File: src/rtl/trap_setup.sv
// Trapezoid setup stage: collects six vertex bytes, derives the edge
// coefficients a/b1/b2 and constants c1/c2 with one shared shift-add
// multiplier, then holds them while the scanline search runs.
// Optional macro SETUP_ORDER_CHECK_EN enables the sticky vertex-order error.
module trap_setup (
  input  logic        clk,
  input  logic        reset,
  input  logic [7:0]  din,
  input  logic        din_valid,
  input  logic        render_done,
  output logic        ready,
  output logic [7:0]  xul,
  output logic [7:0]  xur,
  output logic [7:0]  xdl,
  output logic [7:0]  xdr,
  output logic [7:0]  yu,
  output logic [7:0]  yd,
  output logic [8:0]  a,
  output logic [8:0]  b1,
  output logic [8:0]  b2,
  output logic [18:0] c1,
  output logic [18:0] c2,
  output logic        state_start,
  output logic        nt,
  output logic        err
);

  typedef enum logic [2:0] {StIdle, StLoad, StDiff, StMul, StRun, StFin} state_e;

  state_e      state_q, state_d;
  logic [2:0]  byte_cnt;
  logic [4:0]  mul_cnt;
  logic        accept;
  logic        order_bad;
  logic [8:0]  mcand;
  logic [7:0]  mplier;
  logic [18:0] pp;

  assign ready       = (state_q == StIdle) || (state_q == StLoad);
  assign state_start = (state_q == StRun);
  assign nt          = (state_q == StFin);
  assign accept      = ready && din_valid;

`ifdef SETUP_ORDER_CHECK_EN
  assign order_bad = (yu < yd) || (xul > xur) || (xdl > xdr);

  // Sticky error: set by a bad vertex order, cleared by the next first byte
  always_ff @(posedge clk or posedge reset) begin
    if (reset) begin
      err <= 1'b0;
    end else if (accept && (byte_cnt == 3'd0)) begin
      err <= 1'b0;
    end else if ((state_q == StDiff) && order_bad) begin
      err <= 1'b1;
    end
  end
`else
  assign order_bad = 1'b0;
  assign err       = 1'b0;
`endif

  // State register
  always_ff @(posedge clk or posedge reset) begin
    if (reset) begin
      state_q <= StIdle;
    end else begin
      state_q <= state_d;
    end
  end

  // Next-state logic
  always_comb begin
    state_d = state_q;
    case (state_q)
      StIdle, StLoad: begin
        if (accept) begin
          state_d = (byte_cnt == 3'd5) ? StDiff : StLoad;
        end
      end
      StDiff: state_d = order_bad ? StIdle : StMul;
      StMul: begin
        if (mul_cnt == 5'd31) begin
          state_d = StRun;
        end
      end
      StRun: begin
        if (render_done) begin
          state_d = StFin;
        end
      end
      StFin:   state_d = StIdle;
      default: state_d = StIdle;
    endcase
  end

  // Partial product: product index in mul_cnt[4:3], multiplier bit in mul_cnt[2:0]
  always_comb begin
    mcand  = a;
    mplier = xdl;
    case (mul_cnt[4:3])
      2'd0: begin mcand = a;  mplier = xdl; end
      2'd1: begin mcand = b1; mplier = yd;  end
      2'd2: begin mcand = a;  mplier = xdr; end
      default: begin mcand = b2; mplier = yd; end
    endcase
    pp = '0;
    if (mplier[mul_cnt[2:0]]) begin
      pp = {{10{mcand[8]}}, mcand} << mul_cnt[2:0];
    end
  end

  // Datapath: byte capture, differences, and negated product accumulation
  always_ff @(posedge clk or posedge reset) begin
    if (reset) begin
      byte_cnt <= 3'd0;
      mul_cnt  <= 5'd0;
      xul      <= 8'd0;
      xur      <= 8'd0;
      xdl      <= 8'd0;
      xdr      <= 8'd0;
      yu       <= 8'd0;
      yd       <= 8'd0;
      a        <= 9'd0;
      b1       <= 9'd0;
      b2       <= 9'd0;
      c1       <= 19'd0;
      c2       <= 19'd0;
    end else begin
      case (state_q)
        StIdle, StLoad: begin
          if (din_valid) begin
            case (byte_cnt)
              3'd0:    xul <= {1'b0, din[6:0]};
              3'd1:    xur <= {1'b0, din[6:0]};
              3'd2:    xdl <= {1'b0, din[6:0]};
              3'd3:    xdr <= {1'b0, din[6:0]};
              3'd4:    yu  <= {1'b0, din[6:0]};
              default: yd  <= {1'b0, din[6:0]};
            endcase
            byte_cnt <= (byte_cnt == 3'd5) ? 3'd0 : byte_cnt + 3'd1;
          end
        end
        StDiff: begin
          a       <= {1'b0, yu} - {1'b0, yd};
          b1      <= {1'b0, xdl} - {1'b0, xul};
          b2      <= {1'b0, xdr} - {1'b0, xur};
          c1      <= 19'd0;
          c2      <= 19'd0;
          mul_cnt <= 5'd0;
        end
        StMul: begin
          // Subtracting builds c = -(sum of products) directly
          if (mul_cnt[4]) begin
            c2 <= c2 - pp;
          end else begin
            c1 <= c1 - pp;
          end
          mul_cnt <= mul_cnt + 5'd1;
        end
        default: ;
      endcase
    end
  end

endmodule

File: config.mk
export PLATFORM = ihp-sg13g2
export DESIGN_NAME = trap_setup
export DESIGN_NICKNAME = d
export VERILOG_FILES = /design/src/rtl/trap_setup.sv
export SDC_FILE = /design/constraint.sdc
export NUM_CORES = 1
export LEC_CHECK = 0
export BUFFER_PORTS_ARGS = -buffer_cell sg13g2_buf_2
export CAP_MARGIN = 10
export CORE_UTILIZATION = 25
export DETAILED_ROUTE_END_ITERATION = 8
export SLEW_MARGIN = 20
export SYNTH_ARGS = -nofsm -noshare
export SYNTH_HDL_FRONTEND = slang
export SYNTH_SLANG_ARGS = --single-unit
File: constraint.sdc
create_clock -name clk -period 3.2 [get_ports clk]
set_clock_uncertainty 0.2 [all_clocks]
set_input_delay 0.32 -clock clk [delete_from_list [all_inputs] [get_ports clk]]
set_output_delay 0.32 -clock clk [all_outputs]
set_load 0.1 [all_outputs]
File: ihp-sg13g2_excerpts/config.mk
# From ihp-sg13g2/config.mk (excerpt)
# A value set with ?= is a default, which the design's own settings replace.
export DONT_USE_CELLS += \
sg13g2_lgcp_1 \
sg13g2_sighold \
sg13g2_slgcp_1 \
sg13g2_dfrbp_2
export IO_PLACER_V ?= Metal2
export IO_PLACER_H ?= Metal3
export CORE_MARGIN ?= 17.5
export PLACE_DENSITY ?= 0.65
export MIN_ROUTING_LAYER    ?= Metal2
export MAX_ROUTING_LAYER    ?= Metal5
File: ihp-sg13g2_excerpts/tech.lef
# From ihp-sg13g2/lef/sg13g2_tech.lef (excerpt)
LAYER Metal2
  TYPE ROUTING ;
  DIRECTION VERTICAL ;
  PITCH 0.48 ;
  WIDTH 0.20 ;
END Metal2
LAYER Metal3
  TYPE ROUTING ;
  DIRECTION HORIZONTAL ;
  PITCH 0.42 ;
  WIDTH 0.20 ;
END Metal3
LAYER Metal4
  TYPE ROUTING ;
  DIRECTION VERTICAL ;
  PITCH 0.48 ;
  WIDTH 0.20 ;
END Metal4
LAYER Metal5
  TYPE ROUTING ;
  DIRECTION HORIZONTAL ;
  PITCH 0.42 ;
  WIDTH 0.20 ;
END Metal5
# From ihp-sg13g2/lef/sg13g2_stdcell.lef (excerpt)
SITE CoreSite
  CLASS CORE ;
  SIZE 0.48 BY 3.78 ;
END CoreSite
File: ihp-sg13g2_excerpts/setRC.tcl
# From ihp-sg13g2/setRC.tcl (excerpt)
# Resistance in kohm and capacitance in pF, per um of wire. Final timing uses extracted values instead.
set_layer_rc -layer Metal2 -resistance 2.53519E-03 -capacitance 1.69121E-04
set_layer_rc -layer Metal3 -resistance 1.54329E-03 -capacitance 1.82832E-04
set_layer_rc -layer Metal4 -resistance 6.31424E-04 -capacitance 1.66454E-04
set_layer_rc -layer Metal5 -resistance 6.84051E-04 -capacitance 8.57431E-05
set_wire_rc -signal -resistance 2.07259E-03 -capacitance 1.73072E-04
set_wire_rc -clock -resistance 2.48603E-03 -capacitance 1.44812E-04
File: ihp-sg13g2_excerpts/cells.lib
/* An excerpt, not the whole library; the values are those that the flow read. Cells: for some kinds
   of gate, the type with the most instances after synthesis of the first run. Some cells of the
   worst setup path after synthesis of the first run are included. Delay tables are given for some
   arcs of that path, cut to the rows and columns near its slews and loads. Where several tables fit
   an arc's edges, the slowest sets its delay; tables that set no delay on this path are left out.
   The other tables are samples, cut to their first index points. Everything else is left out. */
/* ihp-sg13g2/lib/sg13g2_stdcell_typ_1p20V_25C.lib */
library (sg13g2_stdcell_typ_1p20V_25C) {
  delay_model : table_lookup;
  capacitive_load_unit (1,pf);
  leakage_power_unit : "1pW";
  time_unit : "1ns";
  voltage_unit : "1V";
  nom_temperature : 25;
  nom_voltage : 1.2;
  operating_conditions (sg13g2_stdcell_typ_1p20V_25C) {
    process : 1;
    temperature : 25;
    voltage : 1.2;
  }
  lu_table_template (TIMING_DELAY_7x7ds1) {
    variable_1 : input_net_transition;
    variable_2 : total_output_net_capacitance;
  }
  power_lut_template (passive_POWER_7x1ds1) {
    variable_1 : input_transition_time;
  }
  cell (sg13g2_a221oi_1) {
    area : 14.5152;
    pin (Y) {
      direction : "output";
      function : "!((A1*A2)+(B1*B2)+C1)";
      max_capacitance : 0.3;
      timing () {
        related_pin : "A1";
        timing_sense : negative_unate;
        timing_type : combinational;
        when : "(A2 * B1 * !B2 * !C1)";
        cell_rise (TIMING_DELAY_7x7ds1) {
          index_1 ("0.0186, 0.0966, 0.174");
          index_2 ("0.001, 0.0234");
          values ( \
            "0.10679, 0.30735", \
            "0.135137, 0.3378", \
            "0.154811, 0.360753" \
          );
        }
      }
    }
    pin (A1) {
      direction : "input";
      capacitance : 0.00296655;
    }
    pin (A2) {
      direction : "input";
      capacitance : 0.00300247;
    }
    pin (B1) {
      direction : "input";
      capacitance : 0.00292453;
    }
    pin (B2) {
      direction : "input";
      capacitance : 0.00302059;
    }
    pin (C1) {
      direction : "input";
      capacitance : 0.0028559;
    }
  }
  cell (sg13g2_and3_1) {
    area : 12.7008;
    pin (X) {
      direction : "output";
      function : "(A*B*C)";
      max_capacitance : 0.3;
      timing () {
        related_pin : "A";
        timing_sense : positive_unate;
        timing_type : combinational;
        cell_fall (TIMING_DELAY_7x7ds1) {
          index_1 ("0.0186, 0.0966");
          index_2 ("0.001, 0.0234");
          values ( \
            "0.0603311, 0.11736", \
            "0.0950463, 0.153547" \
          );
        }
      }
    }
    pin (A) {
      direction : "input";
      capacitance : 0.00253572;
    }
    pin (B) {
      direction : "input";
      capacitance : 0.00251441;
    }
    pin (C) {
      direction : "input";
      capacitance : 0.00252248;
    }
  }
  cell (sg13g2_dfrbpq_1) {
    area : 48.9888;
    cell_leakage_power : 510.516;
    pin (Q) {
      direction : "output";
      function : "IQ";
      max_capacitance : 0.3;
      timing () {
        related_pin : "CLK";
        timing_sense : non_unate;
        timing_type : rising_edge;
        cell_rise (TIMING_DELAY_7x7ds1) {
          index_1 ("0.0186, 0.0966");
          index_2 ("0.0648, 0.108");
          values ( \
            "0.336742, 0.456284", \
            "0.374646, 0.494267" \
          );
        }
      }
    }
    pin (CLK) {
      direction : "input";
      capacitance : 0.00276968;
      internal_power () {
        rise_power (passive_POWER_7x1ds1) {
          index_1 ("0.0186, 0.0966, 0.174");
          values ( \
            "0.0110468, 0.0106605, 0.0106869" \
          );
        }
      }
    }
    pin (D) {
      direction : "input";
      capacitance : 0.00141962;
    }
    pin (RESET_B) {
      direction : "input";
      capacitance : 0.00508666;
    }
    ff (IQ,IQN) {
      clear : "RESET_B'";
      clocked_on : "CLK";
      next_state : "D";
    }
  }
  cell (sg13g2_mux2_1) {
    area : 18.144;
    cell_leakage_power : 246.339;
    pin (X) {
      direction : "output";
      function : "(!S*A0)+(S*A1)";
      max_capacitance : 0.3;
      timing () {
        related_pin : "A0";
        timing_sense : positive_unate;
        timing_type : combinational;
        cell_rise (TIMING_DELAY_7x7ds1) {
          index_1 ("0.3294, 0.6408, 1.263");
          index_2 ("0.001, 0.0234");
          values ( \
            "0.170835, 0.242963", \
            "0.218396, 0.296652", \
            "0.278558, 0.370748" \
          );
        }
      }
    }
    pin (A0) {
      direction : "input";
      capacitance : 0.00278055;
    }
    pin (A1) {
      direction : "input";
      capacitance : 0.00288461;
    }
    pin (S) {
      direction : "input";
      capacitance : 0.00505031;
    }
  }
  cell (sg13g2_nand2_1) {
    area : 7.2576;
    cell_leakage_power : 81.2456;
    pin (Y) {
      direction : "output";
      function : "!(A*B)";
      max_capacitance : 0.3;
    }
    pin (A) {
      direction : "input";
      capacitance : 0.00288593;
    }
    pin (B) {
      direction : "input";
      capacitance : 0.00297812;
    }
  }
  cell (sg13g2_nor2_1) {
    area : 7.2576;
    cell_leakage_power : 82.9235;
    pin (Y) {
      direction : "output";
      function : "!(A+B)";
      max_capacitance : 0.3;
    }
    pin (A) {
      direction : "input";
      capacitance : 0.00304068;
    }
    pin (B) {
      direction : "input";
      capacitance : 0.00291906;
    }
  }
  cell (sg13g2_o21ai_1) {
    area : 9.072;
    cell_leakage_power : 126.64;
    pin (Y) {
      direction : "output";
      function : "!((A1+A2)*B1)";
      max_capacitance : 0.3;
      timing () {
        related_pin : "A2";
        timing_sense : negative_unate;
        timing_type : combinational;
        cell_rise (TIMING_DELAY_7x7ds1) {
          index_1 ("0.0186, 0.0966");
          index_2 ("0.001, 0.0234, 0.039");
          values ( \
            "0.0584838, 0.216364, 0.323736", \
            "0.0878974, 0.251992, 0.359716" \
          );
        }
      }
    }
    pin (A1) {
      direction : "input";
      capacitance : 0.00337155;
    }
    pin (A2) {
      direction : "input";
      capacitance : 0.0033406;
    }
    pin (B1) {
      direction : "input";
      capacitance : 0.00320963;
    }
  }
  cell (sg13g2_or3_1) {
    area : 12.7008;
    pin (X) {
      direction : "output";
      function : "(A+B+C)";
      max_capacitance : 0.3;
      timing () {
        related_pin : "C";
        timing_sense : positive_unate;
        timing_type : combinational;
        cell_fall (TIMING_DELAY_7x7ds1) {
          index_1 ("0.0186, 0.0966");
          index_2 ("0.001, 0.0234");
          values ( \
            "0.11264, 0.18736", \
            "0.141305, 0.216676" \
          );
        }
      }
    }
    pin (A) {
      direction : "input";
      capacitance : 0.00259423;
    }
    pin (B) {
      direction : "input";
      capacitance : 0.00252763;
    }
    pin (C) {
      direction : "input";
      capacitance : 0.00240308;
    }
  }
}
# The excerpt's cells in the synthesized netlist of the first run
# synth_cell_usage
cell	count	total_area_um2
dfrbpq_1	115	5633.7
nand2_1	110	798.3
o21ai_1	109	988.8
nor2_1	77	558.8
mux2_1	71	1288.2
a221oi_1	16	232.2
or3_1	8	101.6
and3_1	7	88.9
types not in the excerpt (28)	470	5139.6
total	983	14830.3

# Slew, load and delay along the worst setup path after synthesis of the first run
# No wires, ideal clock.
# synth_launch
kind	register to register
launch_clock_arrival_ns	0.0000
# synth_arcs
cell	arc	edge_in_out	input_transition_ns	output_load_pF	cell_delay_ns	out_arrival_ns
dfrbpq_1	CLK -> Q	rise -> rise	0.0000	0.1058	0.4410	0.4410
mux2_1	A0 -> X	rise -> rise	0.4332	0.0127	0.2256	0.6666
o21ai_1	A2 -> Y	rise -> fall	0.0808	0.0064	0.0828	0.7494
buf_4	A -> X	fall -> fall	0.0611	0.0294	0.1027	0.8520
mux4_1	A1 -> X	fall -> fall	0.0382	0.0196	0.2357	1.0878
a21o_1	A2 -> X	fall -> fall	0.0894	0.0057	0.1426	1.2304
a21o_1	B1 -> X	fall -> fall	0.0415	0.0060	0.1141	1.3445
o21ai_1	A2 -> Y	fall -> rise	0.0365	0.0116	0.1405	1.4849
a21oi_1	A2 -> Y	rise -> fall	0.1534	0.0056	0.1098	1.5948
or4_1	A -> X	fall -> fall	0.0677	0.0036	0.2127	1.8075
buf_4	A -> X	fall -> fall	0.0439	0.0145	0.0840	1.8914
and3_1	A -> X	fall -> fall	0.0270	0.0026	0.0681	1.9595
buf_2	A -> X	fall -> fall	0.0229	0.0136	0.0800	2.0395
or3_1	C -> X	fall -> fall	0.0341	0.0026	0.1236	2.1631
buf_2	A -> X	fall -> fall	0.0337	0.0118	0.0826	2.2457
a221oi_1	A1 -> Y	fall -> rise	0.0318	0.0058	0.1549	2.4006
a21o_1	A2 -> X	rise -> rise	0.1423	0.0028	0.1382	2.5387
a21o_1	A2 -> X	rise -> rise	0.0305	0.0014	0.0910	2.6298
# synth_capture
t_arrival_ns	2.6298
t_required_ns	2.8794
slack_ns	0.2496

==> impl_metrics.env, run 1 <==
export IMPL_status="finished with violations"
export IMPL_violations="fanout limit"
export IMPL_postRouteAntennaNets=0
export IMPL_ys_flop_type="dfrbpq_1"
export IMPL_gr_total_overflow=0
export IMPL_clk_pin_slew_ns=0.03
export IMPL_worst_r2r_cell_count=16
export IMPL_synth_area_leaders="dfrbpq_1 38%, mux2_1 8.7%, o21ai_1 6.7%"
export IMPL_vdd_drop_max_mv=10.7
export IMPL_syn_area_per_cell_sq_um=15.1
export IMPL_r2r_start="mul_cnt[4]"
export IMPL_cellPowerDensity_mw_per_mm2=720
export IMPL_root_buffer="buf_8"
export IMPL_ys_ff_latch=115
export IMPL_slew_headroom_pct=79.6
export IMPL_synthTopCellsByCount="115 x dfrbpq_1, 110 x nand2_1, 109 x o21ai_1"
export IMPL_num_tap_cells=0
export IMPL_yosysTopAreaCellShare_pct=38.0
export IMPL_ys_seq_area_share_pct=38.0
export IMPL_antenna_found_initial=0
export IMPL_grt_pass1_vias=7560
export IMPL_drtIter0Drc=369
export IMPL_start_util_pct=25.2
export IMPL_cts_max_path_buffers=3
export IMPL_vias_per_cell=6.29
export IMPL_synth_most_common_cell="dfrbpq_1"
export IMPL_crit_required_ns=3.25
export IMPL_grt_max_degree=17
export IMPL_synth_compound_area_share_pct=14.7
export IMPL_min_period_ns=3.05
export IMPL_grtUsagemetal3_pct=10.5
export IMPL_fin_crit_sh_pct=95.4
export IMPL_endpoint_kind="flop"
export IMPL_nFillCells=3914
export IMPL_antenna_diode_count=0
export IMPL_die_h_um=279
export IMPL_gr_usage_metal4_pct=0.0500
export IMPL_clk_latency_ns=0.37
export IMPL_p_leak_uw=2.67
export IMPL_cts_buffers=49
export IMPL_yosysUniqueCellTypes=36
export IMPL_holdPathStages=3
export IMPL_startpoint_type="flop"
export IMPL_synth_warning_count=1
export IMPL_synth_comb_area_leader="simple AND/OR/NAND/NOR gates"
export IMPL_wl_per_cell_um=29.8
export IMPL_r2r_end="c1[17]"
export IMPL_dieArea_sq_mm=0.0776
export IMPL_ios=129
export IMPL_fin_nets=1191
export IMPL_wl_um=35500
export IMPL_syn_inst=983
export IMPL_synth_top_area_cell="dfrbpq_1"
export IMPL_yosys_area_share_xor_xnor_pct=4.99
export IMPL_maxCapViolCount=0
export IMPL_numClockSinks=115
export IMPL_fanout_violations=1
export IMPL_track_usage_pct=5.94
export IMPL_multi_input_area_sq_mm=0.00815
export IMPL_ff2ff_setup_slack_ns=0.15
export IMPL_grtUsagemetal2_pct=13.4
export IMPL_synthSimpleGateAreaFrac_pct=22.9
export IMPL_routed_via_count=7487
export IMPL_place_ws_ns=0.0642
export IMPL_cts_tree="built"
export IMPL_cp_arrival_ns=3.10
export IMPL_hp_class="in -> reg"
export IMPL_syn_area_sq_mm=0.0148
export IMPL_core_region_area_sq_mm=0.0588
export IMPL_drt_pass1_iterations=5
export IMPL_hold_viol_final=0
export IMPL_seq_area_sq_mm=0.00563
export IMPL_drive_gt1_share_pct=16.4
export IMPL_area_growth_syn_to_layout_pct=18.7
export IMPL_slew_violations=0
export IMPL_setup_worst_path_class="reg -> reg"
export IMPL_routabilityCongestion=0.552
export IMPL_dieWidth_um=279
export IMPL_worst_pin_slew_ns=0.513
export IMPL_hpwl_um=27700
export IMPL_crit_fanout=7
export IMPL_top_usage_layer="Metal2"
export IMPL_setup_slack_ns=0.146
export IMPL_portBuffers=120
export IMPL_fin_setup_tns_ns=0
export IMPL_hp_start="render_done"
export IMPL_setup_violations=0
export IMPL_grt_pass1_wl_um=53100
export IMPL_htree_num_levels=5
export IMPL_whs_endpoint="state_q[1]"
export IMPL_crit_start="mul_cnt[4]"
export IMPL_drc=0
export IMPL_synth_mux_area_fraction_pct=12.2
export IMPL_rows=64
export IMPL_fmaxAchievable_mhz=327
## metal layers
metal   vias up  part of all wire (%)  wire length (um)
Metal3      162                    49             17300
Metal2     3422                    49             17500
Metal4        0                   2.2               793
Metal1     3903                     -                 -
Metal5        -                     0                 0
## repair_timing
item / in CTS / in global routing
endpoints found under the hold margin: 43 / 0
hold buffers: 8 / 0
resized for setup: 0 / 6
endpoints found under the setup margin: 0 / 18
setup buffers: 0 / 17
## cells by family after synthesis
logic type,Yosys count
mux,86
buf+inv,126
simple gates,386
flops,115
compound gates,218
xor+xnor,51
other cells,1
## sequential cells by signal, indices dropped and copies added, names as in the netlist, 8 cells and up
signal	cells
b2	8
b1	8
c2	19
a	8
c1	19
## how the worst max path moves through the flow
stage / end / slack [ns] / cells past startpoint
finish: c1[17] / 0.15 / 16
detailed placement: c1[17] / 0.06 / 16
global route: c2[17] / -0.01 / 16
global placement: c1[18] / 0.11 / 16
floorplan: c2[16] / 0.25 / 17
CTS: c2[17] / 0.06 / 14
## cell type report
cell class,count,share of cell area [%]
Timing Repair Buffer,230,11.4
Sequential cell,115,32.0
Multi-Input combinational cell,741,46.3
Clock buffer,49,8.54
Inverter,35,1.10
Tie cell,7,0.289
Clock inverter,13,0.402
## placed cells by master, fill, tap and decap left out, types with 4 or more instances in the layout
| cell type | netlist | final |
|---|---|---|
| buf_2 | 10 | 131 |
| dfrbpq_1 | 115 | 115 |
| nand2_1 | 110 | 110 |
| o21ai_1 | 109 | 109 |
| buf_1 | 64 | 89 |
| nor2_1 | 77 | 76 |
| mux2_1 | 71 | 71 |
| a21oi_1 | 52 | 52 |
| xnor2_1 | 50 | 50 |
| inv_1 | 33 | 46 |
| buf_8 | 5 | 34 |
| nand3_1 | 32 | 32 |
| nor3_1 | 27 | 25 |
| or2_1 | 24 | 24 |
| a21o_1 | 24 | 24 |
| nor2b_1 | 23 | 23 |
| nand2b_1 | 18 | 18 |
| a22oi_1 | 17 | 17 |
| a221oi_1 | 16 | 16 |
| buf_16 | 1 | 16 |
| and2_1 | 15 | 15 |
| nor4_1 | 14 | 13 |
| nand3b_1 | 13 | 13 |
| mux4_1 | 12 | 12 |
| or3_1 | 8 | 8 |
| dlygate4sd3_1 | 0 | 8 |
| and3_1 | 7 | 7 |
| tielo | 1 | 7 |
| nand4_1 | 6 | 6 |
| or4_1 | 5 | 5 |
| nor4_2 | 3 | 4 |
## where the power goes
group          internal [uW]  switching (uW)
logic                   2380            4800
clock network           1490             622
registers               2840             536
total                   6710            5950
## metrics by stage
step / utilization [%] / cells / hold WS [ns] / area [sq um] / total power [uW]
floorplan: - / 989 / 0.0960 / 14900 / 9050
global placement: 26.8 / 1103 / 0.0874 / 15700 / 10200
detailed placement: 26.8 / 1103 / 0.0875 / 15700 / 10400
CTS: 29.7 / 1173 / 0.0497 / 17400 / 12500
global route: 30.0 / 1190 / 0.0689 / 17600 / 13400
finish: 30.0 / 1190 / 0.0660 / 17600 / 12700
## worst max-delay path: stages, from the launching register on
cell and delay, ns:
dfrbpq_1 0.25, buf_4 0.17, buf_2 0.14, mux2_1 0.15, mux4_1 0.17, a22oi_1 0.14, or3_1 0.26, and3_1 0.15
or2_1 0.14, a221oi_1 0.23, nand2b_1 0.13, a21oi_1 0.08, nor4_2 0.14, buf_2 0.15, mux2_2 0.20, a21o_1 0.12
a21o_1 0.11
No activity file was read; power rests on OpenSTA's default activity.
==> run 2, diff against run 1 <==
- CTS_BUF_LIST: default -> sg13g2_buf_2 sg13g2_buf_4 sg13g2_buf_8
==> run 2 against run 1 <==
The run still ends with fanout limit unresolved; critical path depth did not move; sequential share of layout area increased by 0.87 points; design area down 2.6%; core utilization shrank 0.79 points; worst hold slack lost 0.013 ns; global-route usage shrank 0.062 points; maximum frequency about the same; combinational power about the same; first-iteration DRC count up 5.7%; register-to-register slack about the same; routed wire length fell by 0.80%.
==> impl_metrics.env, run 2 (synthesis gave the netlist of run 1 again) <==
export IMPL_portBuffers=120
export IMPL_start_util_pct=25.2
export IMPL_grtUsagemetal2_pct=13.1
export IMPL_num_tap_cells=0
export IMPL_die_h_um=279
export IMPL_rows=64
export IMPL_gr_total_overflow=0
export IMPL_grt_max_degree=17
export IMPL_crit_cells=16
export IMPL_hold_viol_final=0
export IMPL_startpoint_type="flop"
export IMPL_drc=0
export IMPL_multi_input_area_sq_mm=0.00815
export IMPL_ios=129
export IMPL_status="finished with violations"
export IMPL_crit_slowest_cell="dfrbpq_1"
export IMPL_vias_per_cell=6.28
export IMPL_wl_per_cell_um=29.8
export IMPL_ff2ff_setup_slack_ns=0.15
export IMPL_grt_pass1_vias=7503
export IMPL_cpPeakStageDelay_ns=0.25
export IMPL_numClockSinks=115
export IMPL_antenna_found_initial=0
export IMPL_fin_setup_tns_ns=0
export IMPL_top_usage_layer="Metal2"
export IMPL_routed_via_count=7437
export IMPL_setup_worst_path_class="reg -> reg"
export IMPL_critPathTopFamily="simple AND/OR/NAND/NOR gates"
export IMPL_dieArea_sq_mm=0.0776
export IMPL_placed_cells=1103
export IMPL_crit_start="mul_cnt[4]"
export IMPL_area_growth_syn_to_layout_pct=15.6
export IMPL_routabilityCongestion=0.552
export IMPL_reg_top3="c1 x19, c2 x19"
export IMPL_worst_pin_slew_ns=0.517
export IMPL_endpoint="c2[17]"
export IMPL_cellPowerDensity_mw_per_mm2=714
export IMPL_hold_slack_ns=0.0531
export IMPL_cts_max_path_buffers=3
export IMPL_htree_num_levels=5
export IMPL_fin_nets=1185
export IMPL_gr_usage_metal4_pct=0.0278
export IMPL_endpoint_kind="flop"
export IMPL_violations="fanout limit"
export IMPL_worst_r2r_cell_count=16
export IMPL_crit_buf_inv=3
export IMPL_r2r_start="mul_cnt[4]"
export IMPL_finalNonFillerCells=1184
export IMPL_slew_violations=0
export IMPL_setup_violations=0
export IMPL_core_region_area_sq_mm=0.0588
export IMPL_vdd_drop_max_mv=8.61
export IMPL_seq_area_sq_mm=0.00563
export IMPL_wl_um=35200
export IMPL_holdPathStages=2
export IMPL_place_ws_ns=0.0642
export IMPL_slew_headroom_pct=79.4
export IMPL_drive_gt1_share_pct=16.5
export IMPL_nFillCells=3963
export IMPL_setup_slack_ns=0.149
export IMPL_hp_class="in -> reg"
export IMPL_crit_fanout=8
export IMPL_antenna_diode_count=0
export IMPL_grtUsagemetal3_pct=10.5
export IMPL_dieWidth_um=279
export IMPL_fmaxAchievable_mhz=328
export IMPL_clk_pin_slew_ns=0.03
export IMPL_layout_common_cells="131 x buf_2, 115 x dfrbpq_1, 110 x nand2_1"
export IMPL_p_leak_uw=2.69
export IMPL_path_common_cell="a22oi_1"
export IMPL_drtIter0Drc=390
export IMPL_maxCapViolCount=0
export IMPL_min_period_ns=3.05
export IMPL_cp_arrival_ns=3.01
export IMPL_layout_commonest_cell="buf_2"
export IMPL_drt_pass1_iterations=4
export IMPL_track_usage_pct=5.87
export IMPL_hpwl_um=27700
export IMPL_crit_path_cell_trace="buf_4 > mux2_1 > mux4_1 > a22oi_1 > buf_2 > nand2b_1 > o21ai_1 > buf_8 > nor2b_1 > a221oi_1 > or4_1 > a22oi_1 > or2_1 > or4_1 > a21o_1 > a22oi_1"
export IMPL_cts_buffers=49
export IMPL_cts_tree="built"
export IMPL_root_buffer="buf_8"
export IMPL_postRouteAntennaNets=0
export IMPL_fin_crit_sh_pct=95.3
export IMPL_crit_required_ns=3.16
export IMPL_fanout_violations=1
export IMPL_grt_pass1_wl_um=52600
export IMPL_r2r_end="c2[17]"
export IMPL_clk_latency_ns=0.30
-- run 2: worst reg2reg max path, stage by stage (launching register included) --
cell,delay [ns]
dfrbpq_1,0.25
buf_4,0.17
mux2_1,0.17
mux4_1,0.23
a22oi_1,0.21
buf_2,0.18
nand2b_1,0.09
o21ai_1,0.08
buf_8,0.10
nor2b_1,0.07
a221oi_1,0.19
or4_1,0.18
a22oi_1,0.11
or2_1,0.23
or4_1,0.25
a21o_1,0.12
a22oi_1,0.08
-- run 2: through the flow --
step                      utilization, %  power (uW)  area, sq um
after detailed placement            26.8       10400        15700
after global placement              26.8       10200        15700
after CTS                           28.8       12100        16900
final                               29.2       12200        17100
after global routing                29.2       12900        17100
after floorplan                        -        9050        14900
-- run 2: how the worst min path moves through the flow --
stage | start | endpoint | slack (ns)
finish | din[5] | xdr[5] | 0.05
global route | din[1] | xdr[1] | 0.03
CTS | din[1] | xdr[1] | 0.03
detailed placement | b1[2] | b1[2] | 0.09
global placement | b2[4] | b2[4] | 0.09
floorplan | byte_cnt[2] | byte_cnt[2] | 0.1
-- run 2: final cells by class --
cell class,count,share of cell area (%)
Inverter,35,1.13
Timing Repair Buffer,224,11.0
Clock inverter,13,0.413
Clock buffer,49,6.74
Sequential cell,115,32.9
Multi-Input combinational cell,741,47.5
Tie cell,7,0.296
-- run 2: report_power, final --
group	switching, uW	internal (uW)
Sequential	534	2840
Combinational	4790	2380
Clock	559	1130
Total	5890	6350
-- run 2: per-layer routing --
metal / wire [um] / vias up / share of wire, %
Metal1: - / 3896 / -
Metal2: 17100 / 3396 / 49
Metal3: 17300 / 143 / 49
Metal4: 770 / 2 / 2.2
Metal5: 23 / - / 0.065
-- run 2: timing repair --
action / in CTS / in global routing
setup buffers: 0 / 19
hold buffers: 0 / 0
gates resized for setup: 0 / 6
setup endpoints to repair: 0 / 19
==> run 3, diff against run 2 <==
- CORE_UTILIZATION: 25 -> 45
- PLACE_DENSITY: default -> 0.65
==> run 3 against run 2 <==
The run still ends with fanout limit unresolved; critical path depth rose by 3; non-clock buffer count down 3; via count fell by 1.0%; final cell count is 0.25% lower; critical path type unchanged; highest routed layer unchanged; die area is 40% lower; register-to-register slack better by 0.09 ns; global-route usage grew 3.1 points; maximum frequency increased by 3.1%.
==> impl_metrics.env, run 3 (synthesis gave the netlist of run 1 again) <==
export IMPL_status="finished with violations"
export IMPL_violations="fanout limit"
export IMPL_cpPeakStageDelay_ns=0.22
export IMPL_cts_tree="built"
export IMPL_crit_slowest_cell="mux4_1"
export IMPL_grtUsagemetal2_pct=21.6
export IMPL_clk_latency_ns=0.30
export IMPL_layout_commonest_cell="buf_2"
export IMPL_core_region_area_sq_mm=0.0321
export IMPL_wl_per_cell_um=27.1
export IMPL_routed_via_count=7363
export IMPL_hpwl_um=24900
export IMPL_hold_viol_final=0
export IMPL_grt_pass1_wl_um=49800
export IMPL_ios=129
export IMPL_gr_total_overflow=0
export IMPL_drtIter0Drc=368
export IMPL_fanout_violations=1
export IMPL_top_usage_layer="Metal2"
export IMPL_cellPowerDensity_mw_per_mm2=705
export IMPL_drive_gt1_share_pct=16.3
export IMPL_numClockSinks=115
export IMPL_hp_class="in -> reg"
export IMPL_worst_pin_slew_ns=0.577
export IMPL_cts_max_path_buffers=3
export IMPL_p_total_uw=12100
export IMPL_antenna_diode_count=0
export IMPL_vdd_drop_max_mv=24.4
export IMPL_holdBufCountCts=0
export IMPL_crit_buf_inv=6
export IMPL_setup_worst_path_class="reg -> reg"
export IMPL_grtUsagemetal3_pct=14.9
export IMPL_crit_fanout=8
export IMPL_cp_arrival_ns=2.95
export IMPL_dieArea_sq_mm=0.0469
export IMPL_maxCapViolCount=0
export IMPL_fin_crit_sh_pct=92.5
export IMPL_num_tap_cells=0
export IMPL_reg_top3="c1 x19, c2 x19"
export IMPL_portBuffers=120
export IMPL_antenna_found_initial=0
export IMPL_postRouteAntennaNets=0
export IMPL_endpoint_kind="flop"
export IMPL_crit_required_ns=3.19
export IMPL_grt_max_degree=17
export IMPL_drc=0
export IMPL_wl_um=32000
export IMPL_slew_violations=0
export IMPL_layout_common_cells="130 x buf_2, 114 x dfrbpq_1, 110 x nand2_1"
export IMPL_crit_path_cell_trace="buf_8 > mux2_1 > o21ai_1 > buf_2 > buf_1 > mux4_1 > o21ai_1 > nand3_1 > a221oi_1 > buf_1 > nor3_1 > a221oi_1 > buf_2 > nor4_2 > nor4_2 > buf_8 > mux2_2 > a21o_1 > a21o_1"
export IMPL_start_util_pct=46.1
export IMPL_min_period_ns=2.96
export IMPL_gr_usage_metal4_pct=0.121
export IMPL_slew_headroom_pct=77.0
export IMPL_critPathTopFamily="compound AO/OA/AOI/OAI gates"
export IMPL_track_usage_pct=8.96
export IMPL_clk_pin_slew_ns=0.03
export IMPL_placed_cells=1105
export IMPL_fmaxAchievable_mhz=338
export IMPL_p_leak_uw=1.04
export IMPL_cts_buffers=49
export IMPL_routabilityCongestion=0.561
export IMPL_area_growth_syn_to_layout_pct=15.3
export IMPL_rows=47
export IMPL_vias_per_cell=6.23
export IMPL_die_h_um=217
export IMPL_startpoint_type="flop"
export IMPL_dieWidth_um=217
export IMPL_rsz0062_at_grt="no"
export IMPL_fin_nets=1182
export IMPL_htree_num_levels=5
export IMPL_drt_pass1_iterations=4
export IMPL_setup_violations=0
export IMPL_grt_pass1_vias=7502
export IMPL_finalNonFillerCells=1181
export IMPL_root_buffer="buf_8"
-- run 3: cell types whose count changed in the layout (fill, tap and decap cells not counted), sizes merged --
cell,previous run,this run
buf,273,270
-- run 3: cell type report --
| type | count | area, sq um |
|---|---|---|
| Sequential cell | 115 | 5640 |
| Clock inverter | 13 | 70.8 |
| Inverter | 35 | 194 |
| Clock buffer | 49 | 1160 |
| Fill cell | 1862 | 15000 |
| Tie cell | 7 | 50.8 |
| Multi-Input combinational cell | 741 | 8120 |
| Timing Repair Buffer | 221 | 1870 |
-- run 3: power breakdown --
group | internal, uW | total [uW] | switching, uW
combinational | 2380 | 7050 | 4680
sequential | 2840 | 3340 | 506
clock | 1130 | 1660 | 532
total | 6340 | 12100 | 5710
-- run 3: metal layers --
metal | wire length, um | up-vias
Metal2 | 16500 | 3336
Metal4 | 819 | 4
Metal1 | - | 3882
Metal5 | 24 | -
Metal3 | 14700 | 141
-- run 3: worst register-to-register path, stage delays in order, from the launching register on --
cell and delay, ns:
dfrbpq_2 0.21, buf_8 0.10, mux2_1 0.18, o21ai_1 0.10, buf_2 0.11, buf_1 0.09, mux4_1 0.22, o21ai_1 0.10
nand3_1 0.10, a221oi_1 0.18, buf_1 0.13, nor3_1 0.04, a221oi_1 0.12, buf_2 0.16, nor4_2 0.07, nor4_2 0.19
buf_8 0.13, mux2_2 0.18, a21o_1 0.12, a21o_1 0.11
-- run 3: stage by stage --
stage          setup TNS [ns]  cell area, sq um  hold slack, ns  utilization [%]  setup WS, ns
3_3_place_gp                0             15700          0.0999             49.0        0.0467
5_1_grt                     0             17100          0.0232             53.2        0.0288
6_report                    0             17100          0.0512             53.2         0.240
2_1_floorplan               0             14900          0.0960                -         0.250
4_1_cts                     0             17000          0.0291             52.9         0.106
3_5_place_dp          -0.0372             15700          0.0978             49.0       -0.0213
-- run 3: final timing paths --
check / from / endpoint / slack [ns] / cells past startpoint
setup / recovery: mul_cnt[4] / c1[17] / 0.24 / 19
hold / removal: din[3] / xul[3] / 0.05 / 2
setup reg to reg: mul_cnt[4] / c1[17] / 0.24 / 19
hold reg to reg: b1[2] / b1[2] / 0.10 / 2
max in group asynchronous: reset / c1[6] / 1.85 / 5
min in group asynchronous: reset / state_q[1] / 0.30 / 3
-- run 3: what timing repair did --
action / 4_1_cts / 5_1_grt
cloned: 0 / 0
pin swaps: 1 / 7
setup buffers: 1 / 13
gates resized for setup: 0 / 4
setup endpoints to repair: 3 / 18
